The PDK used here is ASAP7 with modified .lib files: the timing, capacitance and power values were changed, while the .lef, .gds and wire RC files are unchanged. All results below are for the modified .lib, and differ from what the original PDK gives.

### src/rtl/jtag_host_sequencer.sv
// jtag_host_sequencer: turns IR-load/DR-shift commands into TCK/TMS/TDI waveforms and captures TDO
module jtag_host_sequencer #(
   parameter int DR_MAX  = 32,
   parameter int IR_W    = 4,
   parameter int TCK_DIV = 2
) (
   input  logic              CLK,
   input  logic              RST,
   input  logic              CMD_VALID,
   output logic              CMD_READY,
   input  logic              CMD_TYPE,
   input  logic [5:0]        CMD_LEN,
   input  logic [DR_MAX-1:0] CMD_DATA,
   output logic              RSP_VALID,
   output logic [DR_MAX-1:0] RSP_DATA,
   output logic              TCK,
   output logic              TMS,
   output logic              TDI,
   input  logic              TDO,
   output logic              TRSTN
);
   localparam int SW = $clog2((DR_MAX > 6 ? DR_MAX : 6) + 1);
   localparam int HW = TCK_DIV > 1 ? $clog2(TCK_DIV) : 1;
   localparam logic [2:0] S_INIT = 3'd0, S_IDLE = 3'd1, S_PRE = 3'd2, S_SHIFT = 3'd3, S_POST = 3'd4;
   logic [2:0] state_q, state_d;
   logic [SW-1:0] step_q, step_d, len_q, len_d, last_step;
   logic [HW-1:0] hc_q, hc_d;
   logic tck_q, tck_d, tms_q, tms_d, tdi_q, tdi_d, trstn_q, trstn_d;
   logic typ_q, typ_d, rsp_valid_q, rsp_valid_d;
   logic [DR_MAX-1:0] data_q, data_d, rsp_q, rsp_d;
   logic run, half_end, rise, fall;

   always_comb begin
      run = state_q != S_IDLE && trstn_q;
      half_end = run && hc_q == HW'(TCK_DIV - 1);
      rise = half_end && !tck_q;
      fall = half_end && tck_q;
      last_step = state_q == S_INIT ? SW'(5) :
                  state_q == S_PRE ? (typ_q ? SW'(2) : SW'(3)) :
                  state_q == S_SHIFT ? len_q - SW'(1) : SW'(1);
      state_d = state_q;
      step_d = step_q;
      typ_d = typ_q;
      len_d = len_q;
      data_d = data_q;
      rsp_d = rsp_q;
      rsp_valid_d = 1'b0;
      trstn_d = 1'b1;
      hc_d = run ? (half_end ? '0 : hc_q + HW'(1)) : hc_q;
      tck_d = half_end ? !tck_q : tck_q;
      if (rise && state_q == S_SHIFT)
         rsp_d = rsp_q | (DR_MAX'(TDO) << step_q);
      // a step ends on the falling TCK transition; the next step's TMS/TDI launch on that same edge
      if (fall && step_q != last_step) begin
         step_d = step_q + SW'(1);
         if (state_q == S_SHIFT)
            data_d = data_q >> 1;
      end else if (fall) begin
         step_d = '0;
         state_d = state_q == S_PRE ? S_SHIFT : state_q == S_SHIFT ? S_POST : S_IDLE;
         rsp_valid_d = state_q == S_POST;
      end
      if (state_q == S_IDLE && CMD_VALID) begin
         state_d = S_PRE;
         step_d = '0;
         typ_d = CMD_TYPE;
         len_d = !CMD_TYPE ? SW'(IR_W) :
                 CMD_LEN == 6'd0 ? SW'(1) :
                 int'(CMD_LEN) > DR_MAX ? SW'(DR_MAX) : SW'(CMD_LEN);
         data_d = CMD_DATA;
         rsp_d = '0;
      end
      // TMS/TDI are a pure function of the step about to run, so they only move when the step does
      tms_d = state_d == S_INIT ? step_d != SW'(5) :
              state_d == S_PRE ? (typ_d ? step_d == SW'(0) : step_d < SW'(2)) :
              state_d == S_SHIFT ? step_d == len_d - SW'(1) :
              state_d == S_POST ? step_d == SW'(0) : 1'b0;
      tdi_d = state_d == S_SHIFT && data_d[0];
   end

   always_ff @(posedge CLK or posedge RST) begin
      if (RST) begin
         state_q <= S_INIT;
         step_q <= '0;
         len_q <= '0;
         hc_q <= '0;
         tck_q <= 1'b0;
         tms_q <= 1'b1;
         tdi_q <= 1'b0;
         trstn_q <= 1'b0;
         typ_q <= 1'b0;
         data_q <= '0;
         rsp_q <= '0;
         rsp_valid_q <= 1'b0;
      end else begin
         state_q <= state_d;
         step_q <= step_d;
         len_q <= len_d;
         hc_q <= hc_d;
         tck_q <= tck_d;
         tms_q <= tms_d;
         tdi_q <= tdi_d;
         trstn_q <= trstn_d;
         typ_q <= typ_d;
         data_q <= data_d;
         rsp_q <= rsp_d;
         rsp_valid_q <= rsp_valid_d;
      end
   end

   assign CMD_READY = state_q == S_IDLE;
   assign RSP_VALID = rsp_valid_q;
   assign RSP_DATA = rsp_q;
   assign TCK = tck_q;
   assign TMS = tms_q;
   assign TDI = tdi_q;
   assign TRSTN = trstn_q;
endmodule

### config.mk
export PLATFORM = asap7
export DESIGN_NAME = jtag_host_sequencer
export DESIGN_NICKNAME = d
export VERILOG_FILES = /design/src/rtl/jtag_host_sequencer.sv
export SDC_FILE = /design/constraint.sdc
export NUM_CORES = 1
export LEC_CHECK = 0
export ABC_AREA = 1
export BUFFER_PORTS_ARGS = -buffer_cell BUFx2_ASAP7_75t_R
export CAP_MARGIN = 20
export CORE_ASPECT_RATIO = 1.5
export CORE_MARGIN = 2.5
export CORE_UTILIZATION = 45
export CORNER = WC
export DETAILED_ROUTE_END_ITERATION = 6
export PLACE_DENSITY = 0.66
export SYNTH_ARGS = -nofsm -noshare
export SYNTH_HDL_FRONTEND = slang
export SYNTH_SLANG_ARGS = --single-unit
export WC_NLDM_LIB_FILES = /design/modified/asap7sc7p5t_AO_RVT_SS_nldm_211120.lib /design/modified/asap7sc7p5t_INVBUF_RVT_SS_nldm_220122.lib /design/modified/asap7sc7p5t_OA_RVT_SS_nldm_211120.lib /design/modified/asap7sc7p5t_SIMPLE_RVT_SS_nldm_211120.lib /design/modified/asap7sc7p5t_SEQ_RVT_SS_nldm_220123.lib
### constraint.sdc
# times in ps, capacitances in fF
create_clock -name CLK -period 3360 [get_ports CLK]
set_clock_uncertainty 15 [all_clocks]
set_input_delay 504 -clock CLK [delete_from_list [all_inputs] [get_ports CLK]]
set_output_delay 504 -clock CLK [all_outputs]
set_load 10 [all_outputs]
### asap7_excerpts/config.mk
# From asap7/config.mk (excerpt)
# A value set with ?= is a default, which the design's own settings replace.
export DONT_USE_CELLS          = *x1p*_ASAP7* *xp*_ASAP7*
export DONT_USE_CELLS          += SDF* ICG*
export IO_PLACER_H             ?= M4
export IO_PLACER_V             ?= M5
export MIN_ROUTING_LAYER       ?= M2
export MIN_CLK_ROUTING_LAYER   ?= M4
export MAX_ROUTING_LAYER       ?= M7
### asap7_excerpts/tech.lef
# From asap7/lef/asap7_tech_1x_201209.lef (excerpt)
LAYER M1
  TYPE ROUTING ;
  DIRECTION VERTICAL ;
  PITCH 0.036 ;
  WIDTH 0.018 ;
END M1
LAYER M2
  TYPE ROUTING ;
  DIRECTION HORIZONTAL ;
  WIDTH 0.018 ;
  PITCH 0.045 0.036 ;
END M2
LAYER M3
  TYPE ROUTING ;
  DIRECTION VERTICAL ;
  PITCH 0.036 ;
  WIDTH 0.018 ;
END M3
LAYER M4
  TYPE ROUTING ;
  DIRECTION HORIZONTAL ;
  PITCH 0.048 ;
  WIDTH 0.024 ;
END M4
LAYER M5
  TYPE ROUTING ;
  DIRECTION VERTICAL ;
  PITCH 0.048 ;
  WIDTH 0.024 ;
END M5
LAYER M6
  TYPE ROUTING ;
  DIRECTION HORIZONTAL ;
  PITCH 0.064 ;
  WIDTH 0.032 ;
END M6
LAYER M7
  TYPE ROUTING ;
  DIRECTION VERTICAL ;
  PITCH 0.064 ;
  WIDTH 0.032 ;
  TYPE ROUTING ;
  DIRECTION VERTICAL ;
END M7
# From asap7/lef/asap7sc7p5t_28_R_1x_220121a.lef (excerpt)
SITE asap7sc7p5t
  CLASS CORE ;
  SIZE 0.054 BY 0.270 ;
END asap7sc7p5t
### asap7_excerpts/setRC.tcl
# From asap7/setRC.tcl (excerpt)
# Resistance in kohm and capacitance in fF, per um of wire. Final timing uses extracted values instead.
set_layer_rc -layer M2 -resistance 4.62311E-02 -capacitance 1.84542E-01
set_layer_rc -layer M3 -resistance 3.63251E-02 -capacitance 1.53955E-01
set_layer_rc -layer M4 -resistance 2.03083E-02 -capacitance 1.89434E-01
set_layer_rc -layer M5 -resistance 1.93005E-02 -capacitance 1.71593E-01
set_layer_rc -layer M6 -resistance 1.18619E-02 -capacitance 1.76146E-01
set_layer_rc -layer M7 -resistance 1.25311E-02 -capacitance 1.47030E-01
set_wire_rc -signal -resistance 3.23151E-02 -capacitance 1.73323E-01
set_wire_rc -clock -resistance 5.13971E-02 -capacitance 1.44549E-01
### asap7_excerpts/modified/cells.lib
/* modified .lib: these are not the original PDK's values */
/* An excerpt, not the whole library; the values are the modified ones that the flow read. It holds,
   for a selection of cell families, the type with the most total area after synthesis of the first
   run. It also covers part of the worst setup path after synthesis of the first run. Some of that
   path's arcs have their delay table, with only the index points near the path's slews and loads.
   Of an arc's conditions, only those that set its delay on the path are kept. Further tables are
   examples, with their first few index points only. All files have the units and conditions of the
   first. Other cells, attributes and tables are omitted. */
/* /design/modified/asap7sc7p5t_AO_RVT_SS_nldm_211120.lib (modified) */
library (asap7sc7p5t_AO_RVT_SS_nldm_211120) {
  delay_model : table_lookup;
  capacitive_load_unit (1,ff);
  leakage_power_unit : "1pW";
  time_unit : "1ps";
  voltage_unit : "1V";
  input_threshold_pct_fall : 50;
  input_threshold_pct_rise : 50;
  nom_voltage : 0.63;
  output_threshold_pct_fall : 50;
  output_threshold_pct_rise : 50;
  slew_lower_threshold_pct_fall : 10;
  slew_lower_threshold_pct_rise : 10;
  slew_upper_threshold_pct_fall : 90;
  slew_upper_threshold_pct_rise : 90;
  lu_table_template (delay_template_7x7_x1) {
    variable_1 : input_net_transition;
    variable_2 : total_output_net_capacitance;
  }
  power_lut_template (power_template_7x7_x1) {
    variable_1 : input_transition_time;
    variable_2 : total_output_net_capacitance;
  }
  cell (AOI21x1_ASAP7_75t_R) {
    area : 0.11664;
    leakage_power () {
      value : 2731.24;
    }
    pin (Y) {
      direction : output;
      function : "(!A1 * !B) + (!A2 * !B)";
      timing () {
        related_pin : "B";
        timing_sense : negative_unate;
        timing_type : combinational;
        when : "(A1 * !A2)";
        cell_rise (delay_template_7x7_x1) {
          index_1 ("20, 40");
          index_2 ("1.44, 2.88, 5.76");
          values ( \
            "31.4471, 43.5583, 67.4648", \
            "39.4642, 51.7219, 75.7965" \
          );
        }
      }
      internal_power () {
        related_pin : "B";
        when : "(!A1 * !A2)";
        rise_power (power_template_7x7_x1) {
          index_1 ("5, 10, 20");
          index_2 ("0.36, 0.72, 1.44");
          values ( \
            "0.200652, 0.203109, 0.205499", \
            "0.197194, 0.198497, 0.201879", \
            "0.193203, 0.194486, 0.19598" \
          );
        }
      }
    }
    pin (A1) {
      direction : input;
      capacitance : 1.01916;
    }
    pin (A2) {
      direction : input;
      capacitance : 0.876498;
    }
    pin (B) {
      direction : input;
      capacitance : 1.05569;
    }
  }
}
/* /design/modified/asap7sc7p5t_INVBUF_RVT_SS_nldm_220122.lib (modified) */
library (asap7sc7p5t_INVBUF_RVT_SS_nldm_211120) {
  lu_table_template (delay_template_7x7_x1) {
    variable_1 : input_net_transition;
    variable_2 : total_output_net_capacitance;
  }
  power_lut_template (power_template_7x7_x1) {
    variable_1 : input_transition_time;
    variable_2 : total_output_net_capacitance;
  }
  cell (BUFx2_ASAP7_75t_R) {
    area : 0.0729;
    leakage_power () {
      value : 2376.23;
    }
    pin (Y) {
      direction : output;
      function : "A";
    }
    pin (A) {
      direction : input;
      capacitance : 0.44572;
    }
  }
  cell (BUFx3_ASAP7_75t_R) {
    area : 0.08748;
    pin (Y) {
      direction : output;
      function : "A";
      timing () {
        related_pin : "A";
        timing_sense : positive_unate;
        timing_type : combinational;
        cell_rise (delay_template_7x7_x1) {
          index_1 ("20, 40");
          index_2 ("2.88, 5.76, 11.52");
          values ( \
            "32.1122, 39.0748, 52.2293", \
            "39.1306, 46.0619, 59.2071" \
          );
        }
      }
    }
    pin (A) {
      direction : input;
      capacitance : 0.517182;
    }
  }
  cell (INVx1_ASAP7_75t_R) {
    area : 0.04374;
    leakage_power () {
      value : 1032.45;
    }
    pin (Y) {
      direction : output;
      function : "!A";
      timing () {
        related_pin : "A";
        timing_sense : negative_unate;
        timing_type : combinational;
        cell_rise (delay_template_7x7_x1) {
          index_1 ("5, 10");
          index_2 ("0.72, 1.44");
          values ( \
            "18.481, 27.1993", \
            "21.7722, 30.5507" \
          );
        }
      }
      internal_power () {
        related_pin : "A";
        rise_power (power_template_7x7_x1) {
          index_1 ("5, 10");
          index_2 ("0.72, 1.44, 2.88");
          values ( \
            "0.113137, 0.114883, 0.116125", \
            "0.109902, 0.112392, 0.113855" \
          );
        }
      }
    }
    pin (A) {
      direction : input;
      capacitance : 0.607704;
    }
  }
}
/* /design/modified/asap7sc7p5t_OA_RVT_SS_nldm_211120.lib (modified) */
library (asap7sc7p5t_OA_RVT_SS_nldm_211120) {
  lu_table_template (delay_template_7x7_x1) {
    variable_1 : input_net_transition;
    variable_2 : total_output_net_capacitance;
  }
  cell (OAI21x1_ASAP7_75t_R) {
    area : 0.11664;
    leakage_power () {
      value : 2730.17;
    }
    pin (Y) {
      direction : output;
      function : "(!A1 * !A2) + (!B)";
      timing () {
        related_pin : "A1";
        timing_sense : negative_unate;
        timing_type : combinational;
        cell_rise (delay_template_7x7_x1) {
          index_1 ("5, 10, 20");
          index_2 ("0.72, 1.44");
          values ( \
            "25.3883, 33.2443", \
            "27.7585, 35.5772", \
            "32.8413, 40.6797" \
          );
        }
      }
    }
    pin (A1) {
      direction : input;
      capacitance : 0.966546;
    }
    pin (A2) {
      direction : input;
      capacitance : 0.821905;
    }
    pin (B) {
      direction : input;
      capacitance : 1.09751;
    }
  }
}
/* /design/modified/asap7sc7p5t_SIMPLE_RVT_SS_nldm_211120.lib (modified) */
library (asap7sc7p5t_SIMPLE_RVT_SS_nldm_211120) {
  lu_table_template (delay_template_7x7_x1) {
    variable_1 : input_net_transition;
    variable_2 : total_output_net_capacitance;
  }
  cell (AND3x1_ASAP7_75t_R) {
    area : 0.08748;
    leakage_power () {
      value : 2095.84;
    }
    pin (Y) {
      direction : output;
      function : "(A * B * C)";
    }
    pin (A) {
      direction : input;
      capacitance : 0.455394;
    }
    pin (B) {
      direction : input;
      capacitance : 0.42424;
    }
    pin (C) {
      direction : input;
      capacitance : 0.423585;
    }
  }
  cell (AND3x4_ASAP7_75t_R) {
    area : 0.20412;
    pin (Y) {
      direction : output;
      function : "(A * B * C)";
      timing () {
        related_pin : "B";
        timing_sense : positive_unate;
        timing_type : combinational;
        cell_rise (delay_template_7x7_x1) {
          index_1 ("10, 20, 40");
          index_2 ("2.88, 5.76, 11.52");
          values ( \
            "42.9385, 49.8823, 61.5441", \
            "45.8945, 52.8483, 64.506", \
            "51.3568, 58.2837, 69.8786" \
          );
        }
      }
    }
    pin (A) {
      direction : input;
      capacitance : 0.77161;
    }
    pin (B) {
      direction : input;
      capacitance : 0.736741;
    }
    pin (C) {
      direction : input;
      capacitance : 0.763186;
    }
  }
  cell (NAND2x1_ASAP7_75t_R) {
    area : 0.08748;
    leakage_power () {
      value : 1101.49;
    }
    pin (Y) {
      direction : output;
      function : "(!A) + (!B)";
      timing () {
        related_pin : "B";
        timing_sense : negative_unate;
        timing_type : combinational;
        cell_fall (delay_template_7x7_x1) {
          index_1 ("40, 80, 160");
          index_2 ("0.72, 1.44, 2.88");
          values ( \
            "19.9131, 25.6063, 34.5687", \
            "25.4902, 33.2999, 45.693", \
            "32.0614, 42.9759, 59.9964" \
          );
        }
      }
    }
    pin (A) {
      direction : input;
      capacitance : 0.804662;
    }
    pin (B) {
      direction : input;
      capacitance : 0.804266;
    }
  }
  cell (NAND2x2_ASAP7_75t_R) {
    area : 0.1458;
    pin (Y) {
      direction : output;
      function : "(!A) + (!B)";
      timing () {
        related_pin : "A";
        timing_sense : negative_unate;
        timing_type : combinational;
        cell_fall (delay_template_7x7_x1) {
          index_1 ("5, 10, 20");
          index_2 ("1.44, 2.88, 5.76");
          values ( \
            "11.6859, 15.3144, 22.4947", \
            "13.4693, 17.134, 24.3331", \
            "16.3772, 20.2887, 27.5189" \
          );
        }
      }
    }
    pin (A) {
      direction : input;
      capacitance : 1.55836;
    }
    pin (B) {
      direction : input;
      capacitance : 1.66253;
    }
  }
  cell (NOR2x1_ASAP7_75t_R) {
    area : 0.08748;
    leakage_power () {
      value : 1988.22;
    }
    pin (Y) {
      direction : output;
      function : "(!A * !B)";
      timing () {
        related_pin : "B";
        timing_sense : negative_unate;
        timing_type : combinational;
        cell_fall (delay_template_7x7_x1) {
          index_1 ("40, 80");
          index_2 ("0.72, 1.44");
          values ( \
            "27.189, 34.0582", \
            "36.8199, 46.4913" \
          );
        }
      }
    }
    pin (A) {
      direction : input;
      capacitance : 0.836782;
    }
    pin (B) {
      direction : input;
      capacitance : 0.850532;
    }
  }
  cell (OR3x1_ASAP7_75t_R) {
    area : 0.08748;
    leakage_power () {
      value : 1514.19;
    }
    pin (Y) {
      direction : output;
      function : "(A) + (B) + (C)";
      timing () {
        related_pin : "A";
        timing_sense : positive_unate;
        timing_type : combinational;
        cell_rise (delay_template_7x7_x1) {
          index_1 ("5, 10");
          index_2 ("0.72, 1.44, 2.88");
          values ( \
            "28.2987, 35.4677, 49.2052", \
            "30.8641, 38.0684, 51.8706" \
          );
        }
      }
    }
    pin (A) {
      direction : input;
      capacitance : 0.422868;
    }
    pin (B) {
      direction : input;
      capacitance : 0.393395;
    }
    pin (C) {
      direction : input;
      capacitance : 0.393796;
    }
  }
  cell (TIEHIx1_ASAP7_75t_R) {
    area : 0.04374;
    leakage_power () {
      value : 1.2978;
    }
    pin (H) {
      direction : output;
      function : "1";
    }
  }
  cell (XOR2x2_ASAP7_75t_R) {
    area : 0.16038;
    leakage_power () {
      value : 5167.7;
    }
    pin (Y) {
      direction : output;
      function : "(A * !B) + (!A * B)";
      timing () {
        related_pin : "B";
        timing_sense : negative_unate;
        timing_type : combinational;
        when : "A";
        cell_rise (delay_template_7x7_x1) {
          index_1 ("10, 20, 40");
          index_2 ("1.44, 2.88, 5.76");
          values ( \
            "51.7523, 57.9695, 68.6906", \
            "55.4234, 61.6458, 72.3575", \
            "62.3306, 68.5359, 79.2655" \
          );
        }
      }
    }
    pin (A) {
      direction : input;
      capacitance : 0.79642;
    }
    pin (B) {
      direction : input;
      capacitance : 0.847087;
    }
  }
}
/* /design/modified/asap7sc7p5t_SEQ_RVT_SS_nldm_220123.lib (modified) */
library (asap7sc7p5t_SEQ_RVT_SS_nldm_220123) {
  lu_table_template (delay_template_7x7) {
    variable_1 : input_net_transition;
    variable_2 : total_output_net_capacitance;
  }
  power_lut_template (passive_power_template_7x1) {
    variable_1 : input_transition_time;
  }
  cell (DFFASRHQNx1_ASAP7_75t_R) {
    area : 0.37908;
    leakage_power () {
      value : 6126.72;
    }
    pin (QN) {
      direction : output;
      function : "IQN";
      timing () {
        related_pin : "CLK";
        timing_sense : non_unate;
        timing_type : rising_edge;
        cell_rise (delay_template_7x7) {
          index_1 ("5, 10");
          index_2 ("0.72, 1.44");
          values ( \
            "86.7228, 96.0732", \
            "88.8411, 98.2084" \
          );
        }
      }
    }
    pin (CLK) {
      direction : input;
      capacitance : 0.433982;
      internal_power () {
        when : "(!D * !RESETN * !SETN * !QN)";
        rise_power (passive_power_template_7x1) {
          index_1 ("5, 10");
          values ( \
            "0.248354, 0.246514" \
          );
        }
      }
    }
    pin (D) {
      direction : input;
      capacitance : 0.527811;
    }
    pin (RESETN) {
      direction : input;
      capacitance : 0.704025;
    }
    pin (SETN) {
      direction : input;
      capacitance : 1.02641;
    }
    ff (IQN,IQNN) {
      clear : "!SETN";
      clocked_on : "CLK";
      next_state : "!D";
      preset : "!RESETN";
    }
  }
}
Results with the modified .lib:
# Cells and area after synthesis of the first run, for the excerpt's cell types
synth_cells_by_type:
  columns: ["cell", "count", "total_area_um2"]
  rows:
  - ["DFFASRHQNx1", 86, 32.601]
  - ["AOI21x1", 42, 4.899]
  - ["INVx1", 99, 4.330]
  - ["OR3x1", 44, 3.849]
  - ["NAND2x1", 41, 3.587]
  - ["XOR2x2", 19, 3.047]
  - ["AND3x1", 31, 2.712]
  - ["BUFx2", 24, 1.750]
  - ["NOR2x1", 12, 1.050]
  - ["NAND2x2", 6, 0.875]
  - ["BUFx3", 7, 0.612]
  - ["OAI21x1", 2, 0.233]
  - ["AND3x4", 1, 0.204]
  - ["TIEHIx1", 1, 0.044]
  - ["other types (25)", 111, 14.084]
  - ["all cells", 526, 73.877]

# Worst setup path after synthesis of the first run, arc by arc
# Ideal clock, no wire load.
synth_path_start:
  path_kind: "input port to flip-flop"
  port_arrival_ps: 504.0
synth_path_arcs:
  columns: ["cell", "pins", "edge_in_out", "in_slew_ps", "load_cap_fF", "arc_delay_ps", "out_arrival_ps"]
  rows:
  - ["AND4x2", "D -> Y", "rise -> rise", 0.0, 2.14, 57.8, 561.8]
  - ["BUFx3", "A -> Y", "rise -> rise", 33.3, 8.76, 50.6, 612.4]
  - ["NOR2x1", "B -> Y", "rise -> fall", 49.4, 1.05, 33.0, 645.4]
  - ["AOI21x1", "B -> Y", "fall -> rise", 31.5, 2.22, 42.7, 688.0]
  - ["NAND2x1", "B -> Y", "rise -> fall", 58.8, 2.44, 36.6, 724.6]
  - ["NOR2x2", "B -> Y", "fall -> rise", 42.6, 2.29, 32.9, 757.4]
  - ["NAND3x1", "A -> Y", "rise -> fall", 41.6, 1.57, 26.7, 784.1]
  - ["XOR2x2", "A -> Y", "fall -> fall", 34.6, 0.84, 48.2, 832.3]
  - ["XOR2x2", "B -> Y", "fall -> rise", 16.8, 0.74, 51.2, 883.5]
  - ["AND3x4", "B -> Y", "rise -> rise", 16.3, 1.56, 41.6, 925.1]
  - ["NAND2x2", "A -> Y", "rise -> fall", 18.7, 2.15, 17.9, 943.0]
  - ["NAND3x2", "A -> Y", "fall -> rise", 23.1, 0.53, 19.7, 962.7]
synth_path_end:
  arrival_time_ps: 962.7
  required_time_ps: 3300.0
  path_slack_ps: 2337.2

Results with the modified .lib:
==> impl_metrics.toml, run 1 <==
[sta]
tns_ps = 0
relSlewSlack = 0.204
hold_viol = 0
finalSetupViolCount = 0
drv_slew = 0
worst_pin_slew_ps = 255
fmax_mhz = 839
rsz0062_at_grt = "false"
finalCriticalPeriod_ps = 1193
finalCritPeriodShare = 0.355

[clock_tree]
cts_hold_buf = 0
clock_path_buffers = 2
cts-resized-gates = 0
h-tree-depth = 3
root_buffer = "BUFx4"
postCtsSetupBuffers = 0
cts_tree = "built"
clk-insertion-delay-late_ps = 101
clock-sinks = 86
cts_made_buffers = 9
clkTransAtPathRegs_ps = 47

[final_layout]
nets = 715
diodes = 0
drive_above_1_share = 0.233
areaGrowthSynthToFinish_pct = 17.0
layout_commonest_cell = "INVx1"
fin_area_sq_um = 86.4
mostFrequentLayoutCells = "98 x INVx1, 87 x TIEHIx1, 86 x DFFASRHQNx1, 80 x BUFx2, 44 x OR3x1"

[power_and_ir_drop]
p_leak_nw = 1050
ir_drop_mv = 0.738
powerDensity_mw_per_mm2 = 1680

[worst_hold_path]
worstHoldStart = "RSP_DATA[6]$_DFFE_PP0P_"
holdPathEnd = "RSP_DATA[6]$_DFFE_PP0P_"
hold_path.class = "flop to flop"
min_delay_path_depth = 1

[worst_setup_path]
crit_chain = "BUFx2, AND4x2, INVx2, AOI22x1, NOR2x2, NAND3x1, XOR2x2, XOR2x2, AND3x4, NAND2x2, NAND3x2"
regToRegSetupSlack_ps = 2344
cp_top_family = "simple AND/OR/NAND/NOR gates"
slowest_delay_ps = 149
r2r_end = "data_q[1]$_DFFE_PP0P_"
rr_worst_depth = 12
path_buf_inv = 2
path_max_fanout = 21
reg2reg_from = "state_q[2]$_DFF_PP0_"
crit_arrival_ps = 1243
cpMaxStageDelayCell = "INVx2"
critPathLaunchType = "input port"
cp-end-kind = "flop"
cpMostUsedCell = "XOR2x2"
critPathKind = "input port to flop"
worstPathRequired_ps = 3410

[global_route]
grt_pass1_wl_mm = 2.45
grt_max_degree = 48
grt_pass1_vias = 4717
overflow = 0
grt_usage = 0.0587

[synth]
synth_warnings = 1
synth_area_sq_um = 73.9
async_flop_share = 1.00
synth_seq_cells = 86
avgSynthCellArea_sq_um = 0.140
synth_cells = 526
seq_area_frac_synth = 0.441
synth.distinct_cells = 39
synth_ff_type = "DFFASRHQNx1"

[die]
pin_count = 81
start_util = 0.461
core_sq_um = 160
die-area_sq_um = 320
die_w_um = 15.5
row_count = 57
die_h_um = 20.7

[place]
gp_congestion = 0.553
port_buffers = 80
placedInstanceArea_sq_um = 84.2
hpwl_mm = 1.24

[routing]
antenna_left = 0
wl_per_cell_um = 1.99
vias = 5055
drt-pass1-iter-count = 4
routed_wl_mm = 1.58
drt_iter0_markers = 92
route.detailed.drc = 0
post_drt_via_cell_ratio = 6.39

[run_status]
status = "finished, final reports clean"

[flow_run]
cap_violations = 0
-- sequential cells by signal, indices dropped and copies added, names as in the netlist --
| name | count |
|---|---|
| state_q | 3 |
| TRSTN | 1 |
| len_q | 6 |
| RSP_DATA | 32 |
| TMS | 1 |
| step_q | 6 |
| typ_q | 1 |
| RSP_VALID | 1 |
| hc_q | 1 |
| TCK | 1 |
| data_q | 32 |
| TDI | 1 |
-- worst max path at each step --
stage              start            end  slack [ps]  cells past startpoint
3_5_place_dp   CMD_VALID  TMS$_DFF_PP1_        2058                     11
6_report       CMD_VALID  TMS$_DFF_PP1_        2167                     11
3_3_place_gp   CMD_VALID  TMS$_DFF_PP1_        2073                     11
4_1_cts        CMD_VALID  TMS$_DFF_PP1_        2168                     11
2_1_floorplan        RST  TMS$_DFF_PP1_        1826                      1
5_1_grt        CMD_VALID  TMS$_DFF_PP1_        2145                     11
-- cell type report --
class / count / area (sq um)
Clock inverter: 7 / 1.33
Tie cell: 87 / 3.81
Inverter: 106 / 4.91
Timing Repair Buffer: 84 / 6.18
Fill cell: 878 / 74.0
Tap cell: 114 / 3.32
Sequential cell: 86 / 32.6
Multi-Input combinational cell: 298 / 33.4
Clock buffer: 9 / 0.919
-- power by group --
part / total [W] / internal, W / leakage, nW / switching (W)
combinational: 0.0000783 / 0.0000291 / 714 / 0.0000485
clock: 0.0000141 / 0.00000465 / 37.2 / 0.00000940
sequential: 0.0000528 / 0.0000438 / 304 / 0.00000866
-- Yosys cell counts, types with 2 or more instances --
cell type	n	area share
AND2x2	10	0.012
OAI21x1	2	0.0032
BUFx4f	2	0.0032
AND3x1	31	0.037
AO22x1	15	0.027
INVx2	3	0.0024
BUFx3	7	0.0083
NOR2x1	12	0.014
AND5x1	2	0.0032
INVx1	99	0.059
AOI21x1	42	0.066
AO221x1	15	0.030
NAND2x2	6	0.012
NOR2x2	4	0.0079
OA21x2	2	0.0028
XNOR2x2	2	0.0043
NAND2x1	41	0.049
OR3x1	44	0.052
DFFASRHQNx1	86	0.44
NAND3x2	2	0.0079
AOI22x1	4	0.0079
BUFx2	24	0.024
NAND3x1	16	0.035
AO21x1	20	0.024
AND3x2	2	0.0028
XOR2x2	19	0.041
INVx4	2	0.0024
-- per-stage QoR --
stage	worst slack, ps	cells	util	hold WS (ps)	power (W)
floorplan	1826	612	-	84.8	0.000123
global placement	2073	775	0.525	88.8	0.000132
detailed placement	2058	775	0.525	89.2	0.000132
CTS	2168	791	0.539	88.3	0.000146
global route	2145	791	0.539	91.0	0.000151
finish	2167	791	0.539	87.3	0.000145
-- logic make-up after synthesis --
logic type                Yosys count  synth area share
and+or+nand+nor                   176             0.244
buffers and inverters             141             0.107
AOI/OAI and AO/OA                 101             0.162
DFF                                86             0.441
xor gates and xnor gates           21            0.0456
other                               1          0.000592
-- layer usage --
| metal | track usage | vias up | wire length (um) |
|---|---|---|---|
| M1 | - | 1905 | - |
| M2 | 0.115 | 2802 | 551 |
| M3 | 0.130 | 267 | 844 |
| M4 | 0.0150 | 81 | 100 |
| M5 | 0.0222 | 0 | 80 |
| M6 | 0 | 0 | 0 |
| M7 | 0 | - | 0 |
Note: power is estimated with default switching activity, not from simulation.
==> inputs of run 2 (changes only) <==
==> constraint.sdc (replaced) <==
# times in ps, capacitances in fF
create_clock -name CLK -period 1220 [get_ports CLK]
set_clock_uncertainty 15 [all_clocks]
set_input_delay 183 -clock CLK [delete_from_list [all_inputs] [get_ports CLK]]
set_output_delay 183 -clock CLK [all_outputs]
set_load 10 [all_outputs]
Results with the modified .lib:
==> impl_metrics.toml, run 2 (same netlist as run 1, synthesis figures left out) <==
[clock_tree]
cts_made_buffers = 9
cts_tree = "built"
clock_path_buffers = 2
clk-insertion-delay-late_ps = 100
cts_hold_buf = 0
clkTransAtPathRegs_ps = 42
clock-sinks = 86
h-tree-depth = 3
root_buffer = "BUFx4"
cts-resized-gates = 0
postCtsSetupBuffers = 0

[global_route]
grt_pass1_vias = 4678
overflow = 0
grt_max_degree = 87
grt_pass1_wl_mm = 2.44
grt_usage = 0.0585

[routing]
vias = 5000
antenna_left = 0
drt-pass1-iter-count = 3
wl_per_cell_um = 1.97
drt_iter0_markers = 92
route.detailed.drc = 0
post_drt_via_cell_ratio = 6.32
routed_wl_mm = 1.56

[sta]
worst_pin_slew_ps = 250
hold_viol = 0
drv_slew = 0
tns_ps = 0
rsz0062_at_grt = "false"
finalSetupViolCount = 0
finalCritPeriodShare = 0.809
finalCriticalPeriod_ps = 986
relSlewSlack = 0.218
fmax_mhz = 1010

[final_layout]
instances_no_fill = 791
drive_above_1_share = 0.233
multi_input_area_sq_um = 33.4
layout_commonest_cell = "INVx1"
areaGrowthSynthToFinish_pct = 16.1
ff_latch_area_sq_um = 32.6
fill_cells = 915
mostFrequentLayoutCells = "98 x INVx1, 87 x TIEHIx1, 86 x DFFASRHQNx1, 80 x BUFx2, 44 x OR3x1"
diodes = 0
nets = 715

[flow_run]
cap_violations = 0

[worst_hold_path]
hold_path.class = "flop to flop"

[power_and_ir_drop]
ir_drop_mv = 2.12
p_leak_nw = 1050
powerDensity_mw_per_mm2 = 4610

[run_status]
status = "finished, final reports clean"

[die]
row_count = 57
start_util = 0.461
pin_count = 81
die_h_um = 20.7
core_sq_um = 160
die_w_um = 15.5
die-area_sq_um = 320

[place]
placed_cells = 775
gp_congestion = 0.542
hpwl_mm = 1.22
port_buffers = 80

[worst_setup_path]
critPathKind = "flop to flop"
critPathLaunchType = "flop"
path_max_fanout = 32
crit_arrival_ps = 1063
cp-end-kind = "flop"
worstPathRequired_ps = 1297
run 2: cell type report:
class	instances	area share
clock buffers	10	0.0121
multi-input cells	298	0.389
clock inverters	6	0.00612
tie cells	87	0.0444
well taps	114	0.0387
flip-flops and latches	86	0.380
repair buffers	84	0.0727
inverters	106	0.0573
run 2: worst max-delay path, stage by stage (launching register included):
cell	delay, ps
DFFASRHQNx1	169
INVx6	54
NOR3x2	68
INVx4	57
AOI21x1	34
XOR2x2	61
NOR2x2	36
NAND2x2	31
AND3x2	109
NOR2x1	149
BUFx3	82
AO22x1	62
AO21x1	46
run 2: where the power goes:
group          internal (W)   total, W  switching [W]
registers          0.000121   0.000144      0.0000234
logic             0.0000801   0.000215       0.000134
clock network     0.0000125  0.0000359      0.0000234
run 2: final timing paths:
check / start / endpoint / slack (ps) / cells after the start
min in group asynchronous: RST / RSP_DATA[24]$_DFFE_PP0P_ / 133 / 3
max in group asynchronous: RST / TMS$_DFF_PP1_ / 915 / 3
min: RSP_DATA[8]$_DFFE_PP0P_ / RSP_DATA[8]$_DFFE_PP0P_ / 87 / 1
min reg2reg: RSP_DATA[8]$_DFFE_PP0P_ / RSP_DATA[8]$_DFFE_PP0P_ / 87 / 1
max reg2reg: state_q[2]$_DFF_PP0_ / data_q[1]$_DFFE_PP0P_ / 234 / 12
max: state_q[2]$_DFF_PP0_ / data_q[1]$_DFFE_PP0P_ / 234 / 12
run 2: per-stage QoR:
stage | total power, W | instance area [sq um] | utilization | setup slack (ps) | hold slack, ps
after floorplan | 0.000336 | 77.6 | - | 7.24 | 84.8
after global placement | 0.000360 | 84.2 | 0.525 | 241 | 88.8
after detailed placement | 0.000363 | 84.2 | 0.525 | 226 | 89.9
after CTS | 0.000398 | 85.8 | 0.535 | 234 | 89.0
after global routing | 0.000409 | 85.8 | 0.535 | 195 | 91.4
final | 0.000395 | 85.8 | 0.535 | 234 | 87.4
run 2: layer usage:
layer,vias to the layer above,wire [um],track usage
M3,256,843,0.128
M6,0,0,0
M7,-,0,0
M1,1905,-,-
M2,2771,539,0.117
M4,68,102,0.0157
M5,0,75,0.0217
==> inputs of run 3 (changes only) <==
--- a/config.mk
+++ b/config.mk
@@ -5,7 +5,7 @@
 export SDC_FILE = /design/constraint.sdc
 export NUM_CORES = 1
 export LEC_CHECK = 0
-export ABC_AREA = 1
+export ABC_AREA = 0
 export BUFFER_PORTS_ARGS = -buffer_cell BUFx2_ASAP7_75t_R
 export CAP_MARGIN = 20
 export CORE_ASPECT_RATIO = 1.5
==> constraint.sdc (replaced) <==
# times in ps, capacitances in fF
create_clock -name CLK -period 962 [get_ports CLK]
set_clock_uncertainty 15 [all_clocks]
set_input_delay 144.3 -clock CLK [delete_from_list [all_inputs] [get_ports CLK]]
set_output_delay 144.3 -clock CLK [all_outputs]
set_load 10 [all_outputs]
Results with the modified .lib:
==> impl_metrics.toml, run 3 <==
[clock_tree]
clkTransAtPathRegs_ps = 42
clock-sinks = 86
clock_path_buffers = 2
cts_tree = "built"
clk-insertion-delay-late_ps = 98
root_buffer = "BUFx4"
cts_made_buffers = 9
h-tree-depth = 3
postCtsSetupBuffers = 0
cts-resized-gates = 0
cts_hold_buf = 0

[die]
die_w_um = 15.3
die_h_um = 20.5
core_sq_um = 155
die-area_sq_um = 313
pin_count = 81
row_count = 56
start_util = 0.462

[final_layout]
utilization = 0.545
drive_above_1_share = 0.311
areaGrowthSynthToFinish_pct = 18.1
mostFrequentLayoutCells = "91 x INVx1, 87 x TIEHIx1, 86 x DFFASRHQNx1, 80 x BUFx2, 71 x NOR2x1"
diodes = 0
layout_commonest_cell = "INVx1"
fill_cells = 835
fin_area_sq_um = 84.6
nets = 707

[routing]
wl_per_cell_um = 2.03
antenna_left = 0
route.detailed.drc = 0
post_drt_via_cell_ratio = 6.44
drt-pass1-iter-count = 4
wl_m2_um = 550
routed_wl_mm = 1.58
vias = 5026
highest_layer = "M5"
drt_iter0_markers = 176
m4_length_um = 110
wl_m3_um = 807

[global_route]
grt_pass1_vias = 4760
overflow = 0
grt_usage = 0.0604
grt_max_degree = 68
grt_pass1_wl_mm = 2.45

[synth]
yosys.area.top_type = "DFFASRHQNx1"
synthTopCellsByCount = "92 x INVx1, 86 x DFFASRHQNx1, 71 x NOR2x1, 39 x OA21x2, 30 x AO221x1"
synth_top_area_frac = 0.455
synth_seq_cells = 86
async_flop_share = 1.00
seq_area_frac_synth = 0.455
synth_area_sq_um = 71.6
synth_most_common_cell = "INVx1"
avgSynthCellArea_sq_um = 0.142
synth_area_leaders = "DFFASRHQNx1 46%, NOR2x1 8.7%, AO221x1 6.1%, INVx1 5.6%, OA21x2 5.6%"
synth_warnings = 1
synth.distinct_cells = 41
synth_ff_type = "DFFASRHQNx1"
synth_cells = 505

[worst_setup_path]
critPathKind = "flop to flop"
cp-end-kind = "flop"
cpMaxStageDelayCell = "OR5x1"
crit_arrival_ps = 1023
slowest_delay_ps = 155
cpMostUsedCell = "OA211x2"
cp_top_family = "compound AO/OA/AOI/OAI gates"
crit_cells = 9
crit_chain = "INVx4, OR4x1, OA211x2, AO211x2, OR5x1, AO21x1, OA211x2, OA211x2, AO211x2"
rr_worst_depth = 9
path_buf_inv = 1
critPathLaunchType = "flop"
worstPathRequired_ps = 1044
regToRegSetupSlack_ps = 21
path_max_fanout = 7

[sta]
fmax_mhz = 1060
finalCriticalPeriod_ps = 941
tns_ps = 0
hold_viol = 0
worst_pin_slew_ps = 232
finalSetupViolCount = 0
relSlewSlack = 0.276
rsz0062_at_grt = "false"
finalCritPeriodShare = 0.979
drv_slew = 0

[place]
placedInstanceArea_sq_um = 82.8
port_buffers = 80
gp_congestion = 0.544
hpwl_mm = 1.22

[power_and_ir_drop]
powerDensity_mw_per_mm2 = 2530
p_leak_nw = 1240
ir_drop_mv = 0.958

[run_status]
status = "finished, final reports clean"

[worst_hold_path]
hold_path.class = "input port to flop"
min_delay_path_depth = 2

[flow_run]
cap_violations = 0
run 3: cell count changes after synthesis, sizes merged, moves of 16 or more:
cell / before / now
AOI21: 42 / 6
NAND2: 47 / 11
XOR2: 19 / 3
AND3: 34 / 10
NOR2: 16 / 71
NAND3: 18 / 1
OA21: 2 / 39
OR3: 44 / 23
run 3: cell families after synthesis:
kind of cell / synth area share
other cells: 0.000611
flops: 0.455
compound gates: 0.179
simple gates: 0.216
xor+xnor: 0.0448
buf+inv: 0.105
run 3: layout make-up:
cell class                      count  area [sq um]  area share
Sequential cell                    86          32.6       0.385
Clock buffer                       10          1.04      0.0122
Tie cell                           87          3.81      0.0450
Tap cell                          112          3.27      0.0386
Multi-Input combinational cell    288          31.5       0.372
Inverter                           97          4.48      0.0529
Clock inverter                      6         0.744     0.00879
Timing Repair Buffer               95          7.20      0.0851
run 3: path summary, 6_finish.rpt:
kind / from / to
max: state_q[1]$_DFF_PP0_ / TMS$_DFF_PP1_
min: CMD_DATA[31] / data_q[31]$_DFFE_PP0P_
max reg2reg: state_q[1]$_DFF_PP0_ / TMS$_DFF_PP1_
min reg2reg: hc_q$_DFFE_PP0P_ / hc_q$_DFFE_PP0P_
max in group asynchronous: RST / step_q[5]$_DFF_PP0_
min in group asynchronous: RST / data_q[19]$_DFFE_PP0P_
run 3: power by group:
part	switching, W	leakage (nW)	internal [W]
Combinational	0.0000449	887	0.0000338
Sequential	0.00000639	323	0.0000822
Clock	0.0000300	33.3	0.0000159
Total	0.0000813	1240	0.000132
run 3: per-stage QoR:
stage          hold slack (ps)  instances  setup WS, ps  power (W)
2_1_floorplan              118        591          67.0   0.000158
3_3_place_gp               122        765          36.5   0.000169
3_5_place_dp               128        765          26.6   0.000170
4_1_cts                   63.2        781          24.3   0.000215
5_1_grt                   58.7        781          4.73   0.000222
6_report                  67.3        781          20.6   0.000214
run 3: layer usage:
metal / GRT usage / vias to the layer above
M3: 0.126 / 270
M7: 0 / -
M4: 0.0177 / 73
M1: - / 1901
M5: 0.0283 / 0
M6: 0 / 0
M2: 0.121 / 2782
